The PDK used here is ASAP7 with modified .lib files: the timing, capacitance and power values were changed, while the .lef, .gds and wire RC files are unchanged. All results below are for the modified .lib, and differ from what the original PDK gives.

--- src/rtl/bcd_mult_ctrl_if.sv ---
// bcd_mult_ctrl_if: request and status bundle between a requester and bcd_mult_ctrl.
// Latency: none; wires only.
// Backpressure: none; the requester watches busy/done. With BCD_MULT_CTRL_BINOUT_EN, bin_out is added.
interface bcd_mult_ctrl_if;
  logic       i_start;
  logic [3:0] i_x;
  logic [3:0] i_y;
  logic       o_busy;
  logic       o_done;
  logic       o_error;
  logic [7:0] o_bcd_out;
`ifdef BCD_MULT_CTRL_BINOUT_EN
  logic [7:0] o_bin_out;

  modport master (output i_start, i_x, i_y,
                  input  o_busy, o_done, o_error, o_bcd_out, o_bin_out);
  modport slave  (input  i_start, i_x, i_y,
                  output o_busy, o_done, o_error, o_bcd_out, o_bin_out);
`else
  modport master (output i_start, i_x, i_y,
                  input  o_busy, o_done, o_error, o_bcd_out);
  modport slave  (input  i_start, i_x, i_y,
                  output o_busy, o_done, o_error, o_bcd_out);
`endif
endinterface

--- src/rtl/bcd_mult_ctrl.sv ---
// bcd_mult_ctrl: multiplies two BCD digits (shift-add), converts to packed BCD (double-dabble); BCD_MULT_CTRL_BINOUT_EN adds bin_out.
// Latency: done is sampled high at the 13th edge after a legal request is accepted, at the 1st edge for an illegal one.
// Backpressure: none; start is only sampled in IDLE, requests arriving while busy are dropped, not queued.
module bcd_mult_ctrl #(
  parameter int unsigned DIGIT_MAX = 9
) (
  input  logic           i_clk,
  input  logic           i_reset,
  bcd_mult_ctrl_if.slave bus
);

  localparam logic [3:0] LP_DIGIT_MAX = DIGIT_MAX[3:0];

  typedef enum logic [1:0] {
    S_IDLE = 2'd0,
    S_MUL  = 2'd1,
    S_CONV = 2'd2,
    S_DONE = 2'd3
  } state_t;

  state_t      r_state;
  state_t      w_next_state;

  logic [2:0]  r_cnt;
  logic [7:0]  r_mcand;     // multiplicand, shifted left once per MUL step
  logic [3:0]  r_mplier;    // multiplier, consumed LSB first
  logic [7:0]  r_prod;      // binary product accumulator
  logic [15:0] r_shift;     // {tens, units, binary} double-dabble register
  logic [7:0]  r_bcd_out;
  logic        r_error;
`ifdef BCD_MULT_CTRL_BINOUT_EN
  logic [7:0]  r_bin_out;
`endif

  logic        w_legal;
  logic        w_accept;
  logic        w_last_mul;
  logic        w_last_conv;
  logic        w_busy;
  logic        w_done;
  logic [7:0]  w_prod_nxt;
  logic [15:0] w_dd_adj;
  logic [15:0] w_dd_nxt;

  assign w_legal     = (bus.i_x <= LP_DIGIT_MAX) && (bus.i_y <= LP_DIGIT_MAX);
  assign w_accept    = (r_state == S_IDLE) && bus.i_start;
  assign w_last_mul  = (r_cnt == 3'd3);
  assign w_last_conv = (r_cnt == 3'd7);

  // State register; reset wins over everything, dropping any operation in flight.
  always_ff @(posedge i_clk) begin
    if (i_reset) begin
      r_state <= S_IDLE;
    end else begin
      r_state <= w_next_state;
    end
  end

  // Next-state and status outputs; an illegal operand skips straight to DONE.
  always_comb begin
    w_next_state = r_state;
    w_busy       = 1'b1;
    w_done       = 1'b0;
    case (r_state)
      S_IDLE: begin
        w_busy = 1'b0;
        if (bus.i_start) begin
          w_next_state = w_legal ? S_MUL : S_DONE;
        end
      end
      S_MUL: begin
        if (w_last_mul) begin
          w_next_state = S_CONV;
        end
      end
      S_CONV: begin
        if (w_last_conv) begin
          w_next_state = S_DONE;
        end
      end
      S_DONE: begin
        w_done       = 1'b1;
        w_next_state = S_IDLE;
      end
      default: w_next_state = S_IDLE;
    endcase
  end

  // One shift-add step and one double-dabble step (add 3 to nibbles >= 5, then shift).
  always_comb begin
    w_prod_nxt = r_prod + (r_mplier[0] ? r_mcand : 8'h00);
    w_dd_adj   = r_shift;
    if (r_shift[15:12] >= 4'd5) begin
      w_dd_adj[15:12] = r_shift[15:12] + 4'd3;
    end
    if (r_shift[11:8] >= 4'd5) begin
      w_dd_adj[11:8] = r_shift[11:8] + 4'd3;
    end
    w_dd_nxt = w_dd_adj << 1;
  end

  // Datapath: operand capture, multiply, convert, and result/status registers.
  always_ff @(posedge i_clk) begin
    if (i_reset) begin
      r_cnt     <= 3'd0;
      r_mcand   <= 8'h00;
      r_mplier  <= 4'h0;
      r_prod    <= 8'h00;
      r_shift   <= 16'h0000;
      r_bcd_out <= 8'h00;
      r_error   <= 1'b0;
`ifdef BCD_MULT_CTRL_BINOUT_EN
      r_bin_out <= 8'h00;
`endif
    end else begin
      // Counter restarts on every state entry and is held at zero while idle.
      if ((w_next_state != r_state) || (r_state == S_IDLE)) begin
        r_cnt <= 3'd0;
      end else begin
        r_cnt <= r_cnt + 3'd1;
      end

      case (r_state)
        S_IDLE: begin
          if (w_accept) begin
            r_mcand  <= {4'h0, bus.i_x};
            r_mplier <= bus.i_y;
            r_prod   <= 8'h00;
            if (!w_legal) begin
              r_error <= 1'b1;
            end
          end
        end
        S_MUL: begin
          r_prod   <= w_prod_nxt;
          r_mcand  <= r_mcand << 1;
          r_mplier <= r_mplier >> 1;
          if (w_last_mul) begin
            r_shift <= {8'h00, w_prod_nxt};
          end
        end
        S_CONV: begin
          r_shift <= w_dd_nxt;
          if (w_last_conv) begin
            r_bcd_out <= w_dd_nxt[15:8];
            r_error   <= 1'b0;
`ifdef BCD_MULT_CTRL_BINOUT_EN
            r_bin_out <= r_prod;
`endif
          end
        end
        default: ;
      endcase
    end
  end

  assign bus.o_busy    = w_busy;
  assign bus.o_done    = w_done;
  assign bus.o_error   = r_error;
  assign bus.o_bcd_out = r_bcd_out;
`ifdef BCD_MULT_CTRL_BINOUT_EN
  assign bus.o_bin_out = r_bin_out;
`endif

endmodule
--- src/flat_wrapper.sv ---
// flat-port wrapper written by rule: the top's interface ports become plain ports
module bcd_mult_ctrl_flat 
#(
  parameter int unsigned DIGIT_MAX = 9
)
  (i_clk, i_reset, bus_i_start, bus_i_x, bus_i_y, bus_o_busy, bus_o_done, bus_o_error, bus_o_bcd_out);
  bcd_mult_ctrl_if bus_i ();
  input  logic i_clk;
  input  logic i_reset;
  input wire logic [$bits(bus_i.i_start)-1:0] bus_i_start;
  input wire logic [$bits(bus_i.i_x)-1:0] bus_i_x;
  input wire logic [$bits(bus_i.i_y)-1:0] bus_i_y;
  output wire logic [$bits(bus_i.o_busy)-1:0] bus_o_busy;
  output wire logic [$bits(bus_i.o_done)-1:0] bus_o_done;
  output wire logic [$bits(bus_i.o_error)-1:0] bus_o_error;
  output wire logic [$bits(bus_i.o_bcd_out)-1:0] bus_o_bcd_out;
  assign bus_i.i_start = bus_i_start;
  assign bus_i.i_x = bus_i_x;
  assign bus_i.i_y = bus_i_y;
  assign bus_o_busy = bus_i.o_busy;
  assign bus_o_done = bus_i.o_done;
  assign bus_o_error = bus_i.o_error;
  assign bus_o_bcd_out = bus_i.o_bcd_out;
  bcd_mult_ctrl #(.DIGIT_MAX(DIGIT_MAX)) u_core (.i_clk(i_clk), .i_reset(i_reset), .bus(bus_i));
endmodule
--- config.mk ---
export PLATFORM = asap7
export DESIGN_NAME = bcd_mult_ctrl_flat
export DESIGN_NICKNAME = d
export VERILOG_FILES = /design/src/rtl/bcd_mult_ctrl_if.sv /design/src/rtl/bcd_mult_ctrl.sv /design/src/flat_wrapper.sv
export SDC_FILE = /design/constraint.sdc
export NUM_CORES = 1
export LEC_CHECK = 0
export BUFFER_PORTS_ARGS = -buffer_cell BUFx2_ASAP7_75t_R
export CAP_MARGIN = 20
export CORE_MARGIN = 1.5
export CORE_UTILIZATION = 55
export CORNER = WC
export CTS_CLUSTER_SIZE = 30
export DETAILED_ROUTE_END_ITERATION = 6
export GPL_TIMING_DRIVEN = 0
export HOLD_SLACK_MARGIN = 12.0
export PLACE_DENSITY = 0.77
export SLEW_MARGIN = 30
export SYNTH_ARGS = -nofsm -noshare
export SYNTH_HDL_FRONTEND = slang
export SYNTH_SLANG_ARGS = --single-unit
export WC_NLDM_LIB_FILES = /design/modified/asap7sc7p5t_AO_RVT_SS_nldm_211120.lib /design/modified/asap7sc7p5t_INVBUF_RVT_SS_nldm_220122.lib /design/modified/asap7sc7p5t_OA_RVT_SS_nldm_211120.lib /design/modified/asap7sc7p5t_SIMPLE_RVT_SS_nldm_211120.lib /design/modified/asap7sc7p5t_SEQ_RVT_SS_nldm_220123.lib
--- constraint.sdc ---
# times in ps, capacitances in fF
create_clock -name i_clk -period 490 [get_ports i_clk]
set_input_delay 0 -clock i_clk [delete_from_list [all_inputs] [get_ports i_clk]]
set_output_delay 0 -clock i_clk [all_outputs]
set_load 3 [all_outputs]
--- asap7_excerpts/config.mk ---
# Some lines of asap7/config.mk
# A value set with ?= is a default, which the design's own settings replace.
export DONT_USE_CELLS          = *x1p*_ASAP7* *xp*_ASAP7*
export DONT_USE_CELLS          += SDF* ICG*
export IO_PLACER_H             ?= M4
export IO_PLACER_V             ?= M5
export PLACE_DENSITY ?= 0.60
export MIN_ROUTING_LAYER       ?= M2
export MIN_CLK_ROUTING_LAYER   ?= M4
export MAX_ROUTING_LAYER       ?= M7
--- asap7_excerpts/tech.lef ---
# Some lines of asap7/lef/asap7_tech_1x_201209.lef
LAYER M1
  TYPE ROUTING ;
  DIRECTION VERTICAL ;
  PITCH 0.036 ;
  WIDTH 0.018 ;
END M1
LAYER M2
  TYPE ROUTING ;
  DIRECTION HORIZONTAL ;
  WIDTH 0.018 ;
  PITCH 0.045 0.036 ;
END M2
LAYER M3
  TYPE ROUTING ;
  DIRECTION VERTICAL ;
  PITCH 0.036 ;
  WIDTH 0.018 ;
END M3
LAYER M4
  TYPE ROUTING ;
  DIRECTION HORIZONTAL ;
  PITCH 0.048 ;
  WIDTH 0.024 ;
END M4
LAYER M5
  TYPE ROUTING ;
  DIRECTION VERTICAL ;
  PITCH 0.048 ;
  WIDTH 0.024 ;
END M5
LAYER M6
  TYPE ROUTING ;
  DIRECTION HORIZONTAL ;
  PITCH 0.064 ;
  WIDTH 0.032 ;
END M6
LAYER M7
  TYPE ROUTING ;
  DIRECTION VERTICAL ;
  PITCH 0.064 ;
  WIDTH 0.032 ;
  TYPE ROUTING ;
  DIRECTION VERTICAL ;
END M7
# Some lines of asap7/lef/asap7sc7p5t_28_R_1x_220121a.lef
SITE asap7sc7p5t
  CLASS CORE ;
  SIZE 0.054 BY 0.270 ;
END asap7sc7p5t
--- asap7_excerpts/setRC.tcl ---
# Some lines of asap7/setRC.tcl
# Resistance in kohm and capacitance in fF, per um of wire. Final timing uses extracted values instead.
set_layer_rc -layer M2 -resistance 4.62311E-02 -capacitance 1.84542E-01
set_layer_rc -layer M3 -resistance 3.63251E-02 -capacitance 1.53955E-01
set_layer_rc -layer M4 -resistance 2.03083E-02 -capacitance 1.89434E-01
set_layer_rc -layer M5 -resistance 1.93005E-02 -capacitance 1.71593E-01
set_layer_rc -layer M6 -resistance 1.18619E-02 -capacitance 1.76146E-01
set_layer_rc -layer M7 -resistance 1.25311E-02 -capacitance 1.47030E-01
set_wire_rc -signal -resistance 3.23151E-02 -capacitance 1.73323E-01
set_wire_rc -clock -resistance 5.13971E-02 -capacitance 1.44549E-01
--- asap7_excerpts/modified/cells.lib ---
/* modified .lib: these are not the original PDK's values */
/* Excerpt of the modified library that the flow read. It holds, for a selection of cell families,
   the type with the most total area after synthesis (run 1). It also covers part of the worst setup
   path after layout (run 1). Delay tables are given for some arcs of that path, cut to the rows and
   columns near its slews and loads. Of an arc's conditions, only those that set its delay on the
   path are kept. The other tables are samples, cut to their first index points. Units and nominal
   conditions, the same in each file, are given once. Everything else is left out. */
/* /design/modified/asap7sc7p5t_AO_RVT_SS_nldm_211120.lib (modified) */
library (asap7sc7p5t_AO_RVT_SS_nldm_211120) {
  delay_model : table_lookup;
  capacitive_load_unit (1,ff);
  leakage_power_unit : "1pW";
  time_unit : "1ps";
  voltage_unit : "1V";
  input_threshold_pct_fall : 50;
  input_threshold_pct_rise : 50;
  nom_voltage : 0.63;
  output_threshold_pct_fall : 50;
  output_threshold_pct_rise : 50;
  slew_lower_threshold_pct_fall : 10;
  slew_lower_threshold_pct_rise : 10;
  slew_upper_threshold_pct_fall : 90;
  slew_upper_threshold_pct_rise : 90;
  lu_table_template (delay_template_7x7_x1) {
    variable_1 : input_net_transition;
    variable_2 : total_output_net_capacitance;
  }
  cell (AO221x1_ASAP7_75t_R) {
    area : 0.1458;
    pin (Y) {
      direction : output;
      function : "(A1 * A2) + (B1 * B2) + (C)";
      timing () {
        related_pin : "B1";
        timing_sense : positive_unate;
        timing_type : combinational;
        when : "(A1 * !A2 * B2 * !C)";
        cell_rise (delay_template_7x7_x1) {
          index_1 ("5, 10, 20");
          index_2 ("0.72, 1.44");
          values ( \
            "28.1371, 33.0821", \
            "29.351, 34.2906", \
            "31.9388, 36.8652" \
          );
        }
      }
    }
    pin (A1) {
      direction : input;
      capacitance : 0.533329;
      rise_capacitance : 0.529869;
      fall_capacitance : 0.533329;
    }
    pin (A2) {
      direction : input;
      capacitance : 0.493695;
      rise_capacitance : 0.492586;
      fall_capacitance : 0.493695;
    }
    pin (B1) {
      direction : input;
      capacitance : 0.59006;
      rise_capacitance : 0.589925;
      fall_capacitance : 0.59006;
    }
    pin (B2) {
      direction : input;
      capacitance : 0.550294;
      rise_capacitance : 0.550294;
      fall_capacitance : 0.545303;
    }
    pin (C) {
      direction : input;
      capacitance : 0.546432;
      rise_capacitance : 0.54132;
      fall_capacitance : 0.546432;
    }
  }
  cell (AOI211x1_ASAP7_75t_R) {
    area : 0.17496;
    leakage_power () {
      value : 1002.1;
    }
    pin (Y) {
      direction : output;
      function : "(!A1 * !B * !C) + (!A2 * !B * !C)";
    }
    pin (A1) {
      direction : input;
      capacitance : 0.928092;
      rise_capacitance : 0.924923;
      fall_capacitance : 0.928092;
    }
    pin (A2) {
      direction : input;
      capacitance : 1.02829;
      rise_capacitance : 1.0167;
      fall_capacitance : 1.02829;
    }
    pin (B) {
      direction : input;
      capacitance : 1.00054;
      rise_capacitance : 0.989886;
      fall_capacitance : 1.00054;
    }
    pin (C) {
      direction : input;
      capacitance : 1.10338;
      rise_capacitance : 1.10338;
      fall_capacitance : 1.0999;
    }
  }
}
/* /design/modified/asap7sc7p5t_INVBUF_RVT_SS_nldm_220122.lib (modified) */
library (asap7sc7p5t_INVBUF_RVT_SS_nldm_211120) {
  lu_table_template (delay_template_7x7_x1) {
    variable_1 : input_net_transition;
    variable_2 : total_output_net_capacitance;
  }
  cell (BUFx2_ASAP7_75t_R) {
    area : 0.0729;
    leakage_power () {
      value : 1169.26;
    }
    pin (Y) {
      direction : output;
      function : "A";
    }
    pin (A) {
      direction : input;
      capacitance : 0.48624;
      rise_capacitance : 0.48624;
      fall_capacitance : 0.48612;
    }
  }
  cell (BUFx4f_ASAP7_75t_R) {
    area : 0.11664;
    pin (Y) {
      direction : output;
      function : "A";
      timing () {
        related_pin : "A";
        timing_sense : positive_unate;
        timing_type : combinational;
        cell_rise (delay_template_7x7_x1) {
          index_1 ("40, 80");
          index_2 ("5.76, 11.52, 23.04");
          values ( \
            "34.5828, 42.7196, 58.6669", \
            "42.8369, 51.0962, 67.1198" \
          );
        }
      }
    }
    pin (A) {
      direction : input;
      capacitance : 0.910668;
      rise_capacitance : 0.910668;
      fall_capacitance : 0.909904;
    }
  }
  cell (INVx1_ASAP7_75t_R) {
    area : 0.04374;
    leakage_power () {
      value : 594.013;
    }
    pin (Y) {
      direction : output;
      function : "!A";
      timing () {
        related_pin : "A";
        timing_sense : negative_unate;
        timing_type : combinational;
        cell_rise (delay_template_7x7_x1) {
          index_1 ("5, 10");
          index_2 ("0.72, 1.44");
          values ( \
            "7.45202, 10.9675", \
            "8.77913, 12.3188" \
          );
        }
      }
    }
    pin (A) {
      direction : input;
      capacitance : 0.474588;
      rise_capacitance : 0.474588;
      fall_capacitance : 0.474052;
    }
  }
}
/* /design/modified/asap7sc7p5t_OA_RVT_SS_nldm_211120.lib (modified) */
library (asap7sc7p5t_OA_RVT_SS_nldm_211120) {
  lu_table_template (delay_template_7x7_x1) {
    variable_1 : input_net_transition;
    variable_2 : total_output_net_capacitance;
  }
  power_lut_template (power_template_7x7_x1) {
    variable_1 : input_transition_time;
    variable_2 : total_output_net_capacitance;
  }
  cell (OA21x2_ASAP7_75t_R) {
    area : 0.10206;
    pin (Y) {
      direction : output;
      function : "(A1 * B) + (A2 * B)";
      timing () {
        related_pin : "B";
        timing_sense : positive_unate;
        timing_type : combinational;
        when : "(A1 * !A2)";
        cell_rise (delay_template_7x7_x1) {
          index_1 ("5, 10, 20");
          index_2 ("1.44, 2.88, 5.76");
          values ( \
            "30.1198, 35.7004, 45.4273", \
            "31.426, 36.9774, 46.7029", \
            "33.8285, 39.3905, 49.119" \
          );
        }
      }
    }
    pin (A1) {
      direction : input;
      capacitance : 0.502745;
      rise_capacitance : 0.498164;
      fall_capacitance : 0.502745;
    }
    pin (A2) {
      direction : input;
      capacitance : 0.532066;
      rise_capacitance : 0.532066;
      fall_capacitance : 0.531302;
    }
    pin (B) {
      direction : input;
      capacitance : 0.520976;
      rise_capacitance : 0.520976;
      fall_capacitance : 0.515036;
    }
  }
  cell (OAI22x1_ASAP7_75t_R) {
    area : 0.1458;
    leakage_power () {
      value : 1276.84;
    }
    pin (Y) {
      direction : output;
      function : "(!A1 * !A2) + (!B1 * !B2)";
      internal_power () {
        related_pin : "B2";
        when : "(!A1 * A2 * !B1)";
        rise_power (power_template_7x7_x1) {
          index_1 ("5, 10, 20");
          index_2 ("0.72, 1.44, 2.88");
          values ( \
            "0.39124, 0.39248, 0.393584", \
            "0.38647, 0.387103, 0.389792", \
            "0.382481, 0.381129, 0.385609" \
          );
        }
      }
    }
    pin (A1) {
      direction : input;
      capacitance : 0.966646;
      rise_capacitance : 0.958928;
      fall_capacitance : 0.966646;
    }
    pin (A2) {
      direction : input;
      capacitance : 1.10229;
      rise_capacitance : 1.10229;
      fall_capacitance : 1.10032;
    }
    pin (B1) {
      direction : input;
      capacitance : 0.882171;
      rise_capacitance : 0.882171;
      fall_capacitance : 0.879713;
    }
    pin (B2) {
      direction : input;
      capacitance : 1.0177;
      rise_capacitance : 1.0177;
      fall_capacitance : 1.00688;
    }
  }
}
/* /design/modified/asap7sc7p5t_SIMPLE_RVT_SS_nldm_211120.lib (modified) */
library (asap7sc7p5t_SIMPLE_RVT_SS_nldm_211120) {
  lu_table_template (delay_template_7x7_x1) {
    variable_1 : input_net_transition;
    variable_2 : total_output_net_capacitance;
  }
  power_lut_template (power_template_7x7_x1) {
    variable_1 : input_transition_time;
    variable_2 : total_output_net_capacitance;
  }
  cell (AND2x2_ASAP7_75t_R) {
    area : 0.08748;
    leakage_power () {
      value : 1196.98;
    }
    pin (Y) {
      direction : output;
      function : "(A * B)";
      internal_power () {
        related_pin : "B";
        rise_power (power_template_7x7_x1) {
          index_1 ("5, 10");
          index_2 ("1.44, 2.88, 5.76");
          values ( \
            "0.152733, 0.159388, 0.165298", \
            "0.150865, 0.157079, 0.163151" \
          );
        }
      }
    }
    pin (A) {
      direction : input;
      capacitance : 0.474346;
      rise_capacitance : 0.474346;
      fall_capacitance : 0.463383;
    }
    pin (B) {
      direction : input;
      capacitance : 0.519811;
      rise_capacitance : 0.519281;
      fall_capacitance : 0.519811;
    }
  }
  cell (AND5x1_ASAP7_75t_R) {
    area : 0.11664;
    pin (Y) {
      direction : output;
      function : "(A * B * C * D * E)";
      timing () {
        related_pin : "D";
        timing_sense : positive_unate;
        timing_type : combinational;
        cell_rise (delay_template_7x7_x1) {
          index_1 ("20, 40");
          index_2 ("5.76, 11.52");
          values ( \
            "76.4171, 107.012", \
            "79.3447, 109.945" \
          );
        }
      }
    }
    pin (A) {
      direction : input;
      capacitance : 0.509885;
      rise_capacitance : 0.508034;
      fall_capacitance : 0.509885;
    }
    pin (B) {
      direction : input;
      capacitance : 0.459071;
      rise_capacitance : 0.459071;
      fall_capacitance : 0.449045;
    }
    pin (C) {
      direction : input;
      capacitance : 0.457668;
      rise_capacitance : 0.457668;
      fall_capacitance : 0.445852;
    }
    pin (D) {
      direction : input;
      capacitance : 0.457362;
      rise_capacitance : 0.457362;
      fall_capacitance : 0.446204;
    }
    pin (E) {
      direction : input;
      capacitance : 0.497664;
      rise_capacitance : 0.497664;
      fall_capacitance : 0.484073;
    }
  }
  cell (FAx1_ASAP7_75t_R) {
    area : 0.20412;
    pin (CON) {
      direction : output;
      function : "(!A * !B) + (!A * !CI) + (!B * !CI)";
      timing () {
        related_pin : "A";
        timing_sense : negative_unate;
        timing_type : combinational;
        when : "(B * !CI)";
        cell_rise (delay_template_7x7_x1) {
          index_1 ("40, 80");
          index_2 ("0.72, 1.44, 2.88");
          values ( \
            "40.2514, 49.8861, 68.9194", \
            "49.0523, 59.9598, 79.2897" \
          );
        }
      }
    }
    pin (SN) {
      direction : output;
      function : "(A * B * !CI) + (A * !B * CI) + (!A * B * CI) + (!A * !B * !CI)";
    }
    pin (A) {
      direction : input;
      capacitance : 1.68142;
      rise_capacitance : 1.68142;
      fall_capacitance : 1.67812;
    }
    pin (B) {
      direction : input;
      capacitance : 1.83977;
      rise_capacitance : 1.83875;
      fall_capacitance : 1.83977;
    }
    pin (CI) {
      direction : input;
      capacitance : 1.3961;
      rise_capacitance : 1.3915;
      fall_capacitance : 1.3961;
    }
  }
  cell (MAJx2_ASAP7_75t_R) {
    area : 0.13122;
    leakage_power () {
      value : 1533.67;
    }
    pin (Y) {
      direction : output;
      function : "(A * B) + (A * C) + (B * C)";
    }
    pin (A) {
      direction : input;
      capacitance : 0.55588;
      rise_capacitance : 0.555594;
      fall_capacitance : 0.55588;
    }
    pin (B) {
      direction : input;
      capacitance : 1.04623;
      rise_capacitance : 1.03783;
      fall_capacitance : 1.04623;
    }
    pin (C) {
      direction : input;
      capacitance : 0.882621;
      rise_capacitance : 0.882621;
      fall_capacitance : 0.880914;
    }
  }
  cell (NAND2x1_ASAP7_75t_R) {
    area : 0.08748;
    leakage_power () {
      value : 713.93;
    }
    pin (Y) {
      direction : output;
      function : "(!A) + (!B)";
      timing () {
        related_pin : "A";
        timing_sense : negative_unate;
        timing_type : combinational;
        cell_rise (delay_template_7x7_x1) {
          index_1 ("5, 10, 20");
          index_2 ("0.72, 1.44");
          values ( \
            "13.1337, 17.2982", \
            "14.5763, 18.7766", \
            "17.6803, 21.8551" \
          );
        }
      }
    }
    pin (A) {
      direction : input;
      capacitance : 0.943397;
      rise_capacitance : 0.943397;
      fall_capacitance : 0.910268;
    }
    pin (B) {
      direction : input;
      capacitance : 0.942933;
      rise_capacitance : 0.942839;
      fall_capacitance : 0.942933;
    }
  }
  cell (NOR2x1_ASAP7_75t_R) {
    area : 0.08748;
    leakage_power () {
      value : 1190.23;
    }
    pin (Y) {
      direction : output;
      function : "(!A * !B)";
      timing () {
        related_pin : "B";
        timing_sense : negative_unate;
        timing_type : combinational;
        cell_fall (delay_template_7x7_x1) {
          index_1 ("20, 40, 80");
          index_2 ("0.72, 1.44, 2.88");
          values ( \
            "16.0777, 20.0522, 27.4646", \
            "21.4216, 26.8338, 35.2869", \
            "29.0097, 36.6295, 48.2298" \
          );
        }
      }
    }
    pin (A) {
      direction : input;
      capacitance : 1.09064;
      rise_capacitance : 1.05919;
      fall_capacitance : 1.09064;
    }
    pin (B) {
      direction : input;
      capacitance : 1.10856;
      rise_capacitance : 1.10856;
      fall_capacitance : 1.10656;
    }
  }
  cell (OR2x2_ASAP7_75t_R) {
    area : 0.08748;
    leakage_power () {
      value : 1293.65;
    }
    pin (Y) {
      direction : output;
      function : "(A) + (B)";
    }
    pin (A) {
      direction : input;
      capacitance : 0.41154;
      rise_capacitance : 0.404239;
      fall_capacitance : 0.41154;
    }
    pin (B) {
      direction : input;
      capacitance : 0.423534;
      rise_capacitance : 0.423534;
      fall_capacitance : 0.422659;
    }
  }
  cell (OR3x1_ASAP7_75t_R) {
    area : 0.08748;
    pin (Y) {
      direction : output;
      function : "(A) + (B) + (C)";
      timing () {
        related_pin : "A";
        timing_sense : positive_unate;
        timing_type : combinational;
        cell_rise (delay_template_7x7_x1) {
          index_1 ("10, 20");
          index_2 ("0.72, 1.44, 2.88");
          values ( \
            "16.3769, 20.1996, 27.5232", \
            "19.0916, 22.894, 30.1344" \
          );
        }
      }
    }
    pin (A) {
      direction : input;
      capacitance : 0.477786;
      rise_capacitance : 0.477786;
      fall_capacitance : 0.477142;
    }
    pin (B) {
      direction : input;
      capacitance : 0.444486;
      rise_capacitance : 0.438749;
      fall_capacitance : 0.444486;
    }
    pin (C) {
      direction : input;
      capacitance : 0.444939;
      rise_capacitance : 0.437166;
      fall_capacitance : 0.444939;
    }
  }
  cell (XNOR2x2_ASAP7_75t_R) {
    area : 0.16038;
    leakage_power () {
      value : 1574.38;
    }
    pin (Y) {
      direction : output;
      function : "(A * B) + (!A * !B)";
      timing () {
        related_pin : "A";
        timing_sense : positive_unate;
        timing_type : combinational;
        when : "B";
        cell_rise (delay_template_7x7_x1) {
          index_1 ("5, 10, 20");
          index_2 ("1.44, 2.88");
          values ( \
            "24.1694, 28.6299", \
            "25.1725, 29.6345", \
            "27.1494, 31.6033" \
          );
        }
      }
    }
    pin (A) {
      direction : input;
      capacitance : 1.10067;
      rise_capacitance : 1.09968;
      fall_capacitance : 1.10067;
    }
    pin (B) {
      direction : input;
      capacitance : 1.04773;
      rise_capacitance : 1.04773;
      fall_capacitance : 0.943851;
    }
  }
}
/* /design/modified/asap7sc7p5t_SEQ_RVT_SS_nldm_220123.lib (modified) */
library (asap7sc7p5t_SEQ_RVT_SS_nldm_220123) {
  lu_table_template (delay_template_7x7) {
    variable_1 : input_net_transition;
    variable_2 : total_output_net_capacitance;
  }
  power_lut_template (passive_power_template_7x1) {
    variable_1 : input_transition_time;
  }
  cell (DFFHQNx1_ASAP7_75t_R) {
    area : 0.2916;
    leakage_power () {
      value : 2109.32;
    }
    pin (QN) {
      direction : output;
      function : "IQN";
      timing () {
        related_pin : "CLK";
        timing_sense : non_unate;
        timing_type : rising_edge;
        cell_rise (delay_template_7x7) {
          index_1 ("40, 80");
          index_2 ("0.72, 1.44");
          values ( \
            "68.1908, 74.6004", \
            "76.8684, 83.3026" \
          );
        }
      }
    }
    pin (CLK) {
      direction : input;
      capacitance : 0.477903;
      rise_capacitance : 0.477827;
      fall_capacitance : 0.477903;
      internal_power () {
        when : "(!D * !QN)";
        fall_power (passive_power_template_7x1) {
          index_1 ("5, 10");
          values ( \
            "0.500945, 0.498611" \
          );
        }
      }
    }
    pin (D) {
      direction : input;
      capacitance : 0.561457;
      rise_capacitance : 0.561457;
      fall_capacitance : 0.554963;
    }
    ff (IQN,IQNN) {
      clocked_on : "CLK";
      next_state : "!D";
    }
  }
}
(results with the modified .lib)
Word-level counts from Yosys, hierarchy flattened
Cells that the tools add are included.

Output and inout bits: 11. Register bits after elaboration: 50. Input bits: 11.

Order comparisons: 4. Multiplexer cells: 22. Add/sub/neg operators: 4. Equality and inequality tests: 10. Reductions and logical operators: 12.

Operators by type and width (number): $pmux W16 S2 (1); $pmux W8 S2 (2); $mux W8 (3); $mux W16 (1); $add A8 B8 Y8 (1); $ge A4 B3 Y1 const B (2); $le A4 B4 Y1 const B (2); $mux W2 (4); $mux W4 (2); $pmux W2 S4 (1); $pmux W4 S2 (1); $ne A2 B1 Y1 const B (3); $reduce_and A2 Y1 (3); $reduce_bool A2 Y1 (3); $mux W1 (5); $add A4 B2 Y4 const B (1); $eq A2 B2 Y1 const B (2); $reduce_and A4 Y1 (1); $add A3 B1 Y3 const B (1); $add A3 B2 Y3 const B (1); $eq A3 B2 Y1 const B (1); $eq A3 B3 Y1 const B (1); $mux W3 (1); $eq A2 B1 Y1 const B (1); other kinds (7) (8).

Logic depth before layout (Yosys ltp)
Gate-level depths: netlist (run 1).

Word-level depth: 8. Gate-level depth with buffers: 11.

Least setup slack after synthesis (run 1)
Ideal clock, no wire load.

Path kind: register -> register. From: register u_core.r_mplier[0]. To: register u_core.r_shift[6]. Arrival time: 456.1 ps. Data required time: 466.8 ps. Setup slack: 10.8 ps. Cell stages (with the launch flop): 12. Library setup time: 23.2 ps. Period minus slack after synthesis: 479.2 ps. Path through: DFFHQNx1 > BUFx3 > BUFx2 > NOR2x1 > FAx1 > OR2x2 > AO21x1 > AO21x1 > OA21x2 > AO21x1 > AND5x1 > OR3x1.

Word-level cells in the longest chain between the ends: 4.

Ends and longest elaborated chain: start, declared (line bcd_mult_ctrl.sv:26) `logic [3:0] r_mplier;`; start signal, assigned (line bcd_mult_ctrl.sv:127) `r_mplier <= bus.i_y;`; start signal, assigned (line bcd_mult_ctrl.sv:137) `r_mplier <= r_mplier >> 1;`; $mux W8 (line bcd_mult_ctrl.sv:91) `w_prod_nxt = r_prod + (r_mplier[0] ? r_mcand : 8'h00);`; $add A8 B8 Y8 (line bcd_mult_ctrl.sv:91); $mux W16 (line bcd_mult_ctrl.sv:138) `if (w_last_mul) begin`; $pmux W16 S2 (line bcd_mult_ctrl.sv:123) `case (r_state)`; end signal, assigned (line bcd_mult_ctrl.sv:139) `r_shift <= {8'h00, w_prod_nxt};`; end signal, assigned (line bcd_mult_ctrl.sv:143) `r_shift <= w_dd_nxt;`; end, declared (line bcd_mult_ctrl.sv:28) `logic [15:0] r_shift;`.

No other way between the ends. The select of a mux whose other input is x is not followed. A chain may end at the register's enable or synchronous reset.

Final worst setup path (run 1)
Ends and elaborated chain as after synthesis.

The excerpt's cells in the synthesized netlist (run 1)
Cells by type: DFFHQNx1 (number 50, area 14.580 um^2); OAI22x1 (number 19, area 2.770 um^2); OA21x2 (number 22, area 2.245 um^2); AND2x2 (number 25, area 2.187 um^2); AOI211x1 (number 12, area 2.100 um^2); XNOR2x2 (number 12, area 1.925 um^2); BUFx2 (number 25, area 1.822 um^2); NAND2x1 (number 19, area 1.662 um^2); NOR2x1 (number 17, area 1.487 um^2); INVx1 (number 22, area 0.962 um^2); OR2x2 (number 11, area 0.962 um^2); OR3x1 (number 9, area 0.787 um^2); MAJx2 (number 2, area 0.262 um^2); BUFx4f (number 2, area 0.233 um^2); FAx1 (number 1, area 0.204 um^2); AO221x1 (number 1, area 0.146 um^2); AND5x1 (number 1, area 0.117 um^2); types not in the excerpt (23) (number 79, area 9.331 um^2); all cells (number 329, area 43.784 um^2).

Cell delays on the worst setup path of the routed design (run 1)
With extracted wires. A load is pins plus wire; the timer also models wire resistance, so a delay can differ from the table's value at that load.

Path kind: register -> register. Clock arrival at the launching flip-flop: 73.4 ps.

Arc by arc: DFFHQNx1 (pins CLK->QN, edge in and out rise->rise, input wire delay 0.0 ps, slew at the input 63.0 ps, fanout 2, output load 1.15 fF, cell delay 77.0 ps); BUFx3 (pins A->Y, edge in and out rise->rise, input wire delay 0.1 ps, slew at the input 28.7 ps, fanout 10, output load 8.63 fF, cell delay 39.2 ps); BUFx4f (pins A->Y, edge in and out rise->rise, input wire delay 0.5 ps, slew at the input 41.7 ps, fanout 10, output load 9.86 fF, cell delay 40.0 ps); NOR2x1 (pins B->Y, edge in and out rise->fall, input wire delay 0.7 ps, slew at the input 36.9 ps, fanout 1, output load 2.00 fF, cell delay 28.9 ps); FAx1 (pins A->CON, edge in and out fall->rise, input wire delay 0.2 ps, slew at the input 40.2 ps, fanout 2, output load 1.14 fF, cell delay 45.9 ps); BUFx3 (pins A->Y, edge in and out rise->rise, input wire delay 0.1 ps, slew at the input 67.8 ps, fanout 2, output load 1.43 fF, cell delay 34.5 ps); AO221x1 (pins B1->Y, edge in and out rise->rise, input wire delay 0.2 ps, slew at the input 13.4 ps, fanout 1, output load 0.66 fF, cell delay 29.8 ps); AO21x1 (pins A1->Y, edge in and out rise->rise, input wire delay 0.0 ps, slew at the input 17.1 ps, fanout 1, output load 0.66 fF, cell delay 22.7 ps); OA21x2 (pins B->Y, edge in and out rise->rise, input wire delay 0.1 ps, slew at the input 13.7 ps, fanout 2, output load 1.97 fF, cell delay 34.3 ps); AO21x2 (pins B->Y, edge in and out rise->rise, input wire delay 0.2 ps, slew at the input 22.2 ps, fanout 4, output load 4.11 fF, cell delay 31.2 ps); AND5x1 (pins D->Y, edge in and out rise->rise, input wire delay 0.8 ps, slew at the input 32.2 ps, fanout 1, output load 0.51 fF, cell delay 50.3 ps); OR3x1 (pins A->Y, edge in and out rise->rise, input wire delay 0.0 ps, slew at the input 18.4 ps, fanout 1, output load 0.66 fF, cell delay 18.3 ps).

Arrival time: 528.3 ps. Data required time: 549.0 ps. Setup slack: 20.7 ps.

(results with the modified .lib)
==> results of run 1 <==
[what timing repair did]
| item | 4_1_cts | 5_1_grt |
|---|---|---|
| setup endpoints to repair | 4 | 1 |
| cloned | 0 | 0 |
| hold buffers | 24 | 1 |
| pin swaps | 1 | 0 |
| endpoints found under the hold margin | 27 | 1 |
| setup buffers | 2 | 0 |
| gates resized for setup | 1 | 2 |
[through the flow]
| stage | setup WS (ps) | cell area (um2) | total power [uW] |
|---|---|---|---|
| final | 20.7 | 50.0 | 197 |
| after global routing | 6.06 | 50.0 | 201 |
| after CTS | 2.52 | 49.9 | 197 |
| after detailed placement | -27.3 | 47.0 | 152 |
| after global placement | -18.3 | 47.0 | 151 |
| after floorplan | 10.8 | 43.8 | 146 |
[power by group through the flow]
stage | clock network [uW] | registers [uW] | logic, uW
floorplan | 0 | 116 | 29.9
global placement | 0 | 117 | 34.9
detailed placement | 0 | 117 | 35.1
CTS | 46.7 | 112 | 38.0
global route | 49.1 | 112 | 39.9
finish | 46.0 | 112 | 38.4
[kinds of logic after synthesis]
family / Yosys count / share of synthesized area (%)
DFF: 50 / 33.3
adders and majority gates: 3 / 1.07
buffers and inverters: 56 / 8.36
and+or+nand+nor: 101 / 21.3
xor gates and xnor gates: 17 / 6.29
AOI/OAI and AO/OA: 102 / 29.7
[cell usage after synthesis, types with 2 or more instances]
master,number
AO21x1,17
NAND2x1,19
OA22x2,4
OAI21x1,4
BUFx2,25
XNOR2x1,2
OA211x2,12
MAJx2,2
NOR2x1,17
AOI211x1,12
BUFx3,4
BUFx4f,2
OR3x1,9
XOR2x2,3
OR2x2,11
DFFHQNx1,50
OA21x2,22
NAND2x2,4
OR4x1,5
OAI22x1,19
XNOR2x2,12
INVx1,22
AND3x1,7
OA31x2,2
AOI21x1,4
AND2x2,25
[path summary, 6_finish.rpt]
check / to / start / slack [ps]
max: u_core.r_shift[6]$_SDFFE_PP0P_ / u_core.r_mplier[0]$_SDFFE_PP0P_ / 21
min: u_core.r_mcand[0]$_SDFFE_PP0P_ / bus_i_x[0] / 21
max reg2reg: u_core.r_shift[6]$_SDFFE_PP0P_ / u_core.r_mplier[0]$_SDFFE_PP0P_ / 21
min reg2reg: u_core.bus.o_bcd_out[7]$_SDFFE_PP0P_ / u_core.bus.o_bcd_out[7]$_SDFFE_PP0P_ / 71
[critical path, stage by stage, from the launching register on]
cell      delay (ps)
DFFHQNx1          77
BUFx3             39
BUFx4f            40
NOR2x1            29
FAx1              46
BUFx3             34
AO221x1           30
AO21x1            23
OA21x2            34
AO21x2            31
AND5x1            50
OR3x1             18
[cell usage in the layout (no fill, tap or decap), types with 5 or more instances in the layout]
cell      instances
AND2x2           25
AND3x1            7
AO21x1           16
AOI211x1         12
BUFx2            73
BUFx3             6
DFFHQNx1         50
INVx1            22
NAND2x1          19
NOR2x1           17
OA211x2          12
OA21x2           22
OAI22x1          19
OR2x2            11
OR3x1             9
OR4x1             5
XNOR2x2          12
[registers in the layout (all words and copies together) (netlist names)]
name,cells
u_core.r_shift,16
u_core.bus.o_bcd_out,8
u_core.r_mcand,8
u_core.r_prod,8
u_core.r_mplier,4
u_core.r_cnt,3
u_core.r_state,2
u_core.bus.o_error,1
[per-layer routing]
| layer | vias up | track usage [%] | wire, um | share of wire [%] |
|---|---|---|---|---|
| M4 | 9 | 2.01 | 49 | 6.4 |
| M3 | 106 | 14.1 | 393 | 51 |
| M1 | 1227 | - | - | - |
| M5 | 0 | 1.36 | 9 | 1.2 |
| M2 | 1649 | 15.2 | 312 | 41 |
| M7 | - | 0 | 0 | 0 |
| M6 | 0 | 0 | 0 | 0 |
[final cells by class]
class	count	area, um2	share of cell area, %
sequential	50	14.6	29.1
inverter	24	1.11	2.22
multi-input combinational	223	25.6	51.1
buffer	32	2.60	5.19
clock inverter	2	0.452	0.904
timing repair buffer	46	3.38	6.76
tap	64	1.87	3.73
clock buffer	6	0.481	0.962
==> results.toml, run 1 <==
[run_status]
outcome = "complete, no violations"

[die]
die_area_um2 = 142
io_pins = 22
die_y_um = 11.9
core-area_um2 = 77.0
initial_core_util_pct = 56.9
die_w_um = 11.9
num_rows = 32

[critical_path]
crit_type = "reg -> reg"
cp_data_arrival_time_ps = 528
crit_path_max_fanout = 10
cp.required_ps = 549
crit_path_start_kind = "flop"
reg2reg_depth = 11
crit_path_end_kind = "flop"

[route]
drt-vias-per-instance = 6.69
drt_drc_violations_left = 0
dr.pass1.iters = 4
drt_iter0_drc = 32
vias = 2991
drt-total-wl_um = 765
wl_per_cell_um = 1.71
antenna_left = 0

[power]
ir_drop_v = 0.00146
power.leakage_uw = 0.414
clkPwrFrac_pct = 23.4
power_frac_seq_pct = 57.0
p_int_uw = 138
p_comb_share_pct = 19.5
power_switching_share_pct = 29.7
powerDensity_nw_per_um2 = 3930
netSwitchingPower_uw = 58.5

[yosys]
synth-seq-cells = 50
syn_nets = 341
ys_seq_area_share_pct = 33.3
synth_area_leaders = "DFFHQNx1 33%, OAI22x1 6.3%, OA21x2 5.1%"
synthArstFlopShare_pct = 0
yosysWarningCount = 1
netlist_area_um2 = 43.8
synth_top_area_share_pct = 33.3
yosys.area.top_type = "DFFHQNx1"
ys_types = 40
synth_area_per_cell_um2 = 0.133
syn_inst = 329
synth_ff_type = "DFFHQNx1"

[cells_and_area]
layoutNonFillerInstCount = 447
utilization_pct = 65.0
diodes = 0
finish.net_count = 394
area_growth_syn_to_layout_pct = 14.3
fillers = 416
drive_above_1_share_pct = 49.9

[timing]
slew-limit-headroom_pct = 55.7
final.period_utilization_pct = 95.8
slew_violations = 0
fmax_mhz = 2130
grt_setup_unrepaired = "false"
worst_pin_slew_ps = 142
setup_viol = 0
fin_tns_setup_ps = 0
whs_ps = 21.4
finalHoldViolCount = 0
fin_worst_skew_ps = 9.68
post-route-min-period_ps = 469

[grt]
grt_pass1_vias = 2760
grt_start_max_net_pins = 17
grtUsageTotal_pct = 6.77
grt_pass1_wl_mm = 1.25
grt-ovfl-total = 0

[clocking]
cts_buffer_depth = 2
clk_pin_slew_ps = 67
insertion_delay_ps = 75
clock_sinks = 50
htreeDepth = 2
clock-root-buffer = "BUFx2"
numCtsBuffers = 5
tritoncts = "built"

[hold_path]
hold_class = "in -> reg"
whs_path_depth = 5

[place]
hpwl_um = 554
placed_cells = 412
gp_congestion = 0.539
port_buffers = 19

[job]
cap_violations = 0
No activity file was read; power rests on OpenSTA's default activity.
==> inputs of run 2 (changes only) <==
--- a/config.mk
+++ b/config.mk
@@ -7,6 +7,7 @@
 export LEC_CHECK = 0
 export BUFFER_PORTS_ARGS = -buffer_cell BUFx2_ASAP7_75t_R
 export CAP_MARGIN = 20
+export CORE_ASPECT_RATIO = 1.5
 export CORE_MARGIN = 1.5
 export CORE_UTILIZATION = 55
 export CORNER = WC
(results with the modified .lib)
==> run 2 against run 1 <==
  * Combinational power increased by 1%
  * Count of clock-buffer cells in the layout decreased by 1
  * Register-to-register slack improved by 3 ps
  * Core utilization decreased by 0.37 points
  * Cell count increased by 3.4%
  * Worst setup slack improved by 2.8 ps
  * Non-clock buffer count decreased by 1
  * Final area increased by 0.93%
  * Total power increased by 2.1%
  * Flip-flop and latch count unchanged
  * Maximum frequency increased by 0.60%
  * Clock power increased by 8.5%
  * Critical endpoint unchanged
==> results.toml, run 2 (same netlist as run 1, synthesis figures left out) <==
[timing]
setup_viol = 0
slew-limit-headroom_pct = 54.9
slew_violations = 0
worst_pin_slew_ps = 144
final.period_utilization_pct = 95.2
fmax_mhz = 2140
post-route-min-period_ps = 466
grt_setup_unrepaired = "false"
finalHoldViolCount = 0
fin_worst_skew_ps = 5.95

[place]
port_buffers = 19
placed_cells = 428
hpwl_um = 560
gp_congestion = 0.519
postPlaceCellArea_um2 = 47.5

[clocking]
tritoncts = "built"
clk_pin_slew_ps = 39
insertion_delay_ps = 73
htreeDepth = 2
cts_buffer_depth = 2
clock-root-buffer = "BUFx4"
numCtsBuffers = 5
clock_sinks = 50

[die]
num_rows = 40
die_y_um = 13.9
die_w_um = 10.3
io_pins = 22
core-area_um2 = 78.1
initial_core_util_pct = 56.0
die_area_um2 = 143

[power]
ir_drop_v = 0.00150
power.leakage_uw = 0.415
powerDensity_nw_per_um2 = 3980

[route]
drt-vias-per-instance = 6.56
drt-total-wl_um = 780
dr.pass1.iters = 4
vias = 3033
drt_iter0_drc = 54
wl_per_cell_um = 1.69
antenna_left = 0
drt_drc_violations_left = 0

[critical_path]
crit_path_max_fanout = 10
crit_path_start_kind = "flop"
path_common_cell = "BUFx3"
slowest_stage = "DFFHQNx1"
cp.required_ps = 547
r2r_setup_slack_ps = 24
reg2reg_depth = 11
r2r_start = "u_core.r_mplier[0]$_SDFFE_PP0P_"
path_cells = "BUFx3 -> BUFx4f -> NOR2x1 -> FAx1 -> BUFx3 -> AO221x1 -> AO21x1 -> OA21x2 -> AO21x2 -> AND5x1 -> OR3x1"
rr_endpoint = "u_core.r_shift[6]$_SDFFE_PP0P_"
crit_type = "reg -> reg"
crit_path_end_kind = "flop"
cp_data_arrival_time_ps = 524
slowest_delay_ps = 71

[cells_and_area]
fillers = 409
top_register = "u_core.r_shift"
diodes = 0
drive_above_1_share_pct = 49.7
utilization_pct = 64.6
layoutNonFillerInstCount = 462
largest_reg_flops = 16
final_cell_area_um2 = 50.5
finish.net_count = 393
layout_commonest_cell = "BUFx2"
final_cell_mix = "68 x BUFx2, 50 x DFFHQNx1, 25 x AND2x2, 22 x INVx1, 22 x OA21x2"
area_growth_syn_to_layout_pct = 15.3

[hold_path]
hold_path_end = "u_core.r_shift[5]$_SDFFE_PP0P_"
hold_class = "in -> reg"
whs_path_depth = 4
hp-start = "i_reset"

[run_status]
outcome = "complete, no violations"

[grt]
grtUsageTotal_pct = 6.85
grt_pass1_wl_mm = 1.29
grt-ovfl-total = 0
grt_start_max_net_pins = 17
grt_pass1_vias = 2865

[job]
cap_violations = 0
run 2: area by class of cell:
type | instances | area (um2) | share of cell area, %
plain buffers | 32 | 2.60 | 5.14
clock buffers | 5 | 0.510 | 1.01
clock inverters | 3 | 0.510 | 1.01
inverters | 24 | 1.11 | 2.19
multi-input cells | 223 | 25.6 | 50.6
flip-flops and latches | 50 | 14.6 | 28.9
well taps | 80 | 2.33 | 4.62
repair buffers | 45 | 3.30 | 6.53
run 2: layer usage:
layer	part of all wire, %	vias up	GRT usage [%]	wire [um]
M1	-	1226	-	-
M5	3.8	0	2.20	30
M4	5.0	22	1.68	39
M7	0	-	0	0
M3	55	128	15.8	427
M2	36	1657	13.3	283
M6	0	0	0	0
run 2: worst max-delay path by stage:
stage | start | endpoint | slack (ps) | cells past startpoint
2_1_floorplan | u_core.r_mplier[0]$_SDFFE_PP0P_ | u_core.r_shift[6]$_SDFFE_PP0P_ | 11 | 11
3_3_place_gp | u_core.r_mplier[0]$_SDFFE_PP0P_ | u_core.r_shift[6]$_SDFFE_PP0P_ | -18 | 11
3_5_place_dp | u_core.r_mplier[0]$_SDFFE_PP0P_ | u_core.r_shift[6]$_SDFFE_PP0P_ | -21 | 11
4_1_cts | u_core.r_mplier[0]$_SDFFE_PP0P_ | u_core.r_shift[6]$_SDFFE_PP0P_ | 8 | 11
5_1_grt | u_core.r_mplier[0]$_SDFFE_PP0P_ | u_core.r_shift[6]$_SDFFE_PP0P_ | 5 | 11
6_report | u_core.r_mplier[0]$_SDFFE_PP0P_ | u_core.r_shift[6]$_SDFFE_PP0P_ | 24 | 11
run 2: report_power, final:
group / switching, uW / leakage (uW) / internal [uW] / total [uW]
clock: 34.4 / 0.00918 / 15.5 / 49.9
combinational: 22.6 / 0.320 / 15.8 / 38.8
sequential: 2.48 / 0.0861 / 109 / 112
total: 59.5 / 0.415 / 141 / 201
run 2: critical path: cells and delay by family, from the launching register on:
| family | cells | cell delay [ps] |
|---|---|---|
| and+or+nand+nor | 3 | 95 |
| DFF | 1 | 71 |
| adders and majority gates | 1 | 45 |
| AOI/OAI and AO/OA | 4 | 122 |
| buffers and inverters | 3 | 116 |
run 2: repair_timing:
action	4_1_cts	5_1_grt
hold endpoints to repair	23	0
hold buffers	25	0
endpoints found under the setup margin	4	3
gates resized for setup	1	2
pin swaps	1	1
setup buffers	1	0
run 2: stage by stage:
stage / hold WS, ps / TNS, ps / setup slack, ps / power (uW)
3_3_place_gp: 67.5 / -26.1 / -18.1 / 152
6_report: 16.4 / 0 / 23.5 / 201
3_5_place_dp: 68.2 / -36.4 / -20.7 / 152
5_1_grt: 18.6 / 0 / 4.93 / 206
4_1_cts: 14.2 / 0 / 8.17 / 201
2_1_floorplan: 40.8 / 0 / 10.8 / 146
==> inputs of run 3 (changes only) <==
--- a/config.mk
+++ b/config.mk
@@ -15,6 +15,7 @@
 export DETAILED_ROUTE_END_ITERATION = 6
 export GPL_TIMING_DRIVEN = 0
 export HOLD_SLACK_MARGIN = 12.0
+export MAX_ROUTING_LAYER = M5
 export PLACE_DENSITY = 0.77
 export SLEW_MARGIN = 30
 export SYNTH_ARGS = -nofsm -noshare
(results with the modified .lib)
==> run 3 against run 2 <==
  * Die area is the same
  * Total power down 0.14%
  * Core utilization did not move
  * Clock power about the same
  * Sequential share of layout area is the same
  * Via count up 0.20%
  * Clock skew rose by 0.24 ps
  * Count of clock-buffer cells in the layout did not move
  * Worst setup slack better by 1.8 ps
  * Critical path type unchanged
  * Largest power group unchanged
==> results.toml, run 3 (same netlist as run 1, synthesis figures left out) <==
[cells_and_area]
top_register = "u_core.r_shift"
layout_commonest_cell = "BUFx2"
final_cell_mix = "68 x BUFx2, 50 x DFFHQNx1, 25 x AND2x2, 22 x INVx1, 22 x OA21x2"
multiInputGateArea_um2 = 25.6
layoutNonFillerInstCount = 462
final_cell_area_um2 = 50.5
area_growth_syn_to_layout_pct = 15.3
diodes = 0
utilization_pct = 64.6
fillers = 409
largest_reg_flops = 16
drive_above_1_share_pct = 49.7
seq_area_um2 = 14.6
finish.net_count = 393

[die]
io_pins = 22
initial_core_util_pct = 56.0
core-area_um2 = 78.1
num_rows = 40
die_area_um2 = 143
die_y_um = 13.9
die_w_um = 10.3

[critical_path]
crit_path_end_kind = "flop"
crit_end = "u_core.r_shift[6]$_SDFFE_PP0P_"
rr_endpoint = "u_core.r_shift[6]$_SDFFE_PP0P_"
startpoint = "u_core.r_mplier[0]$_SDFFE_PP0P_"
cp_data_arrival_time_ps = 522
crit_path_start_kind = "flop"
crit_path_max_fanout = 10
reg2reg_depth = 11
r2r_setup_slack_ps = 25
cp.required_ps = 547
crit_type = "reg -> reg"
r2r_start = "u_core.r_mplier[0]$_SDFFE_PP0P_"

[clocking]
htreeDepth = 2
numCtsBuffers = 5
cts_buffer_depth = 2
clock-root-buffer = "BUFx4"
clock_sinks = 50
insertion_delay_ps = 73
clk_pin_slew_ps = 39
tritoncts = "built"

[grt]
grt_pass1_vias = 2850
grt-ovfl-total = 0
grt_start_max_net_pins = 17
grtUsageTotal_pct = 8.91
grt_pass1_wl_mm = 1.30

[route]
vias = 3039
drt_drc_violations_left = 0
route.m4.wl_um = 42
drt-total-wl_um = 778
drt_iter0_drc = 63
m3RoutedLength_um = 428
drt-vias-per-instance = 6.58
wl_m2_um = 279
antenna_left = 0
wl_per_cell_um = 1.68
dr.pass1.iters = 4

[power]
ir_drop_v = 0.00151
powerDensity_nw_per_um2 = 3970
power.leakage_uw = 0.415

[timing]
fin_worst_skew_ps = 6.19
post-route-min-period_ps = 465
grt_setup_unrepaired = "false"
slew_violations = 0
finalHoldViolCount = 0
fmax_mhz = 2150
final.period_utilization_pct = 94.8
worst_pin_slew_ps = 141
slew-limit-headroom_pct = 55.9
setup_viol = 0

[run_status]
outcome = "complete, no violations"

[place]
postPlaceCellArea_um2 = 47.5
port_buffers = 19
placed_cells = 428
hpwl_um = 560
gp_congestion = 0.579

[hold_path]
hp-start = "i_reset"
hold_class = "in -> reg"

[job]
cap_violations = 0
## run 3: cell counts in the layout (fill, tap and decap cells not counted)
No cell type changed its count.
## run 3: critical path, cell delays in order, from the launching register on
cell      delay (ps)
DFFHQNx1          71
BUFx3             40
BUFx4f            41
NOR2x1            26
FAx1              44
BUFx3             35
AO221x1           32
AO21x1            23
OA21x2            35
AO21x2            31
AND5x1            51
OR3x1             18
## run 3: metal layers
| layer | vias to the layer above | GRT usage, % | share of wire [%] |
|---|---|---|---|
| M7 | - | - | 0 |
| M5 | 0 | 2.06 | 3.6 |
| M3 | 128 | 15.8 | 55 |
| M2 | 1660 | 13.3 | 36 |
| M1 | 1226 | - | - |
| M4 | 25 | 1.68 | 5.4 |
| M6 | 0 | - | 0 |
## run 3: what timing repair did
action,CTS,global route
setup buffers,1,0
gates resized for setup,1,2
endpoints found under the hold margin,23,0
endpoints found under the setup margin,4,3
hold buffers,25,0
pin swaps,1,1
## run 3: per-stage QoR
stage               hold slack (ps)  power [uW]  setup slack (ps)  TNS (ps)
floorplan                      40.8         146              10.8         0
finish                         15.6         200              25.3         0
CTS                            14.2         201              8.10         0
global placement               67.5         152             -18.1     -26.3
detailed placement             68.2         152             -20.8     -36.7
global route                   18.6         206              4.62         0
## run 3: worst min path at each step
stage,slack (ps),endpoint,cells after the start
after global placement,67,u_core.r_mcand[1]$_SDFFE_PP0P_,4
after detailed placement,68,u_core.r_mcand[1]$_SDFFE_PP0P_,4
final,16,u_core.r_shift[5]$_SDFFE_PP0P_,4
after CTS,14,u_core.r_shift[5]$_SDFFE_PP0P_,4
after global routing,19,u_core.r_shift[5]$_SDFFE_PP0P_,4
after floorplan,41,u_core.r_mcand[1]$_SDFFE_PP0P_,3
## run 3: where the power goes
| group | switching [uW] | total (uW) | internal [uW] |
|---|---|---|---|
| combinational | 22.5 | 38.7 | 15.8 |
| clock | 34.2 | 49.7 | 15.5 |
| sequential | 2.46 | 112 | 109 |
## run 3: area by class of cell
cell class	count	area share (%)
Tap cell	80	4.62
Clock inverter	3	1.01
Sequential cell	50	28.9
Inverter	24	2.19
Multi-Input combinational cell	223	50.6
Clock buffer	5	1.01
Buffer	32	5.14
Timing Repair Buffer	45	6.53
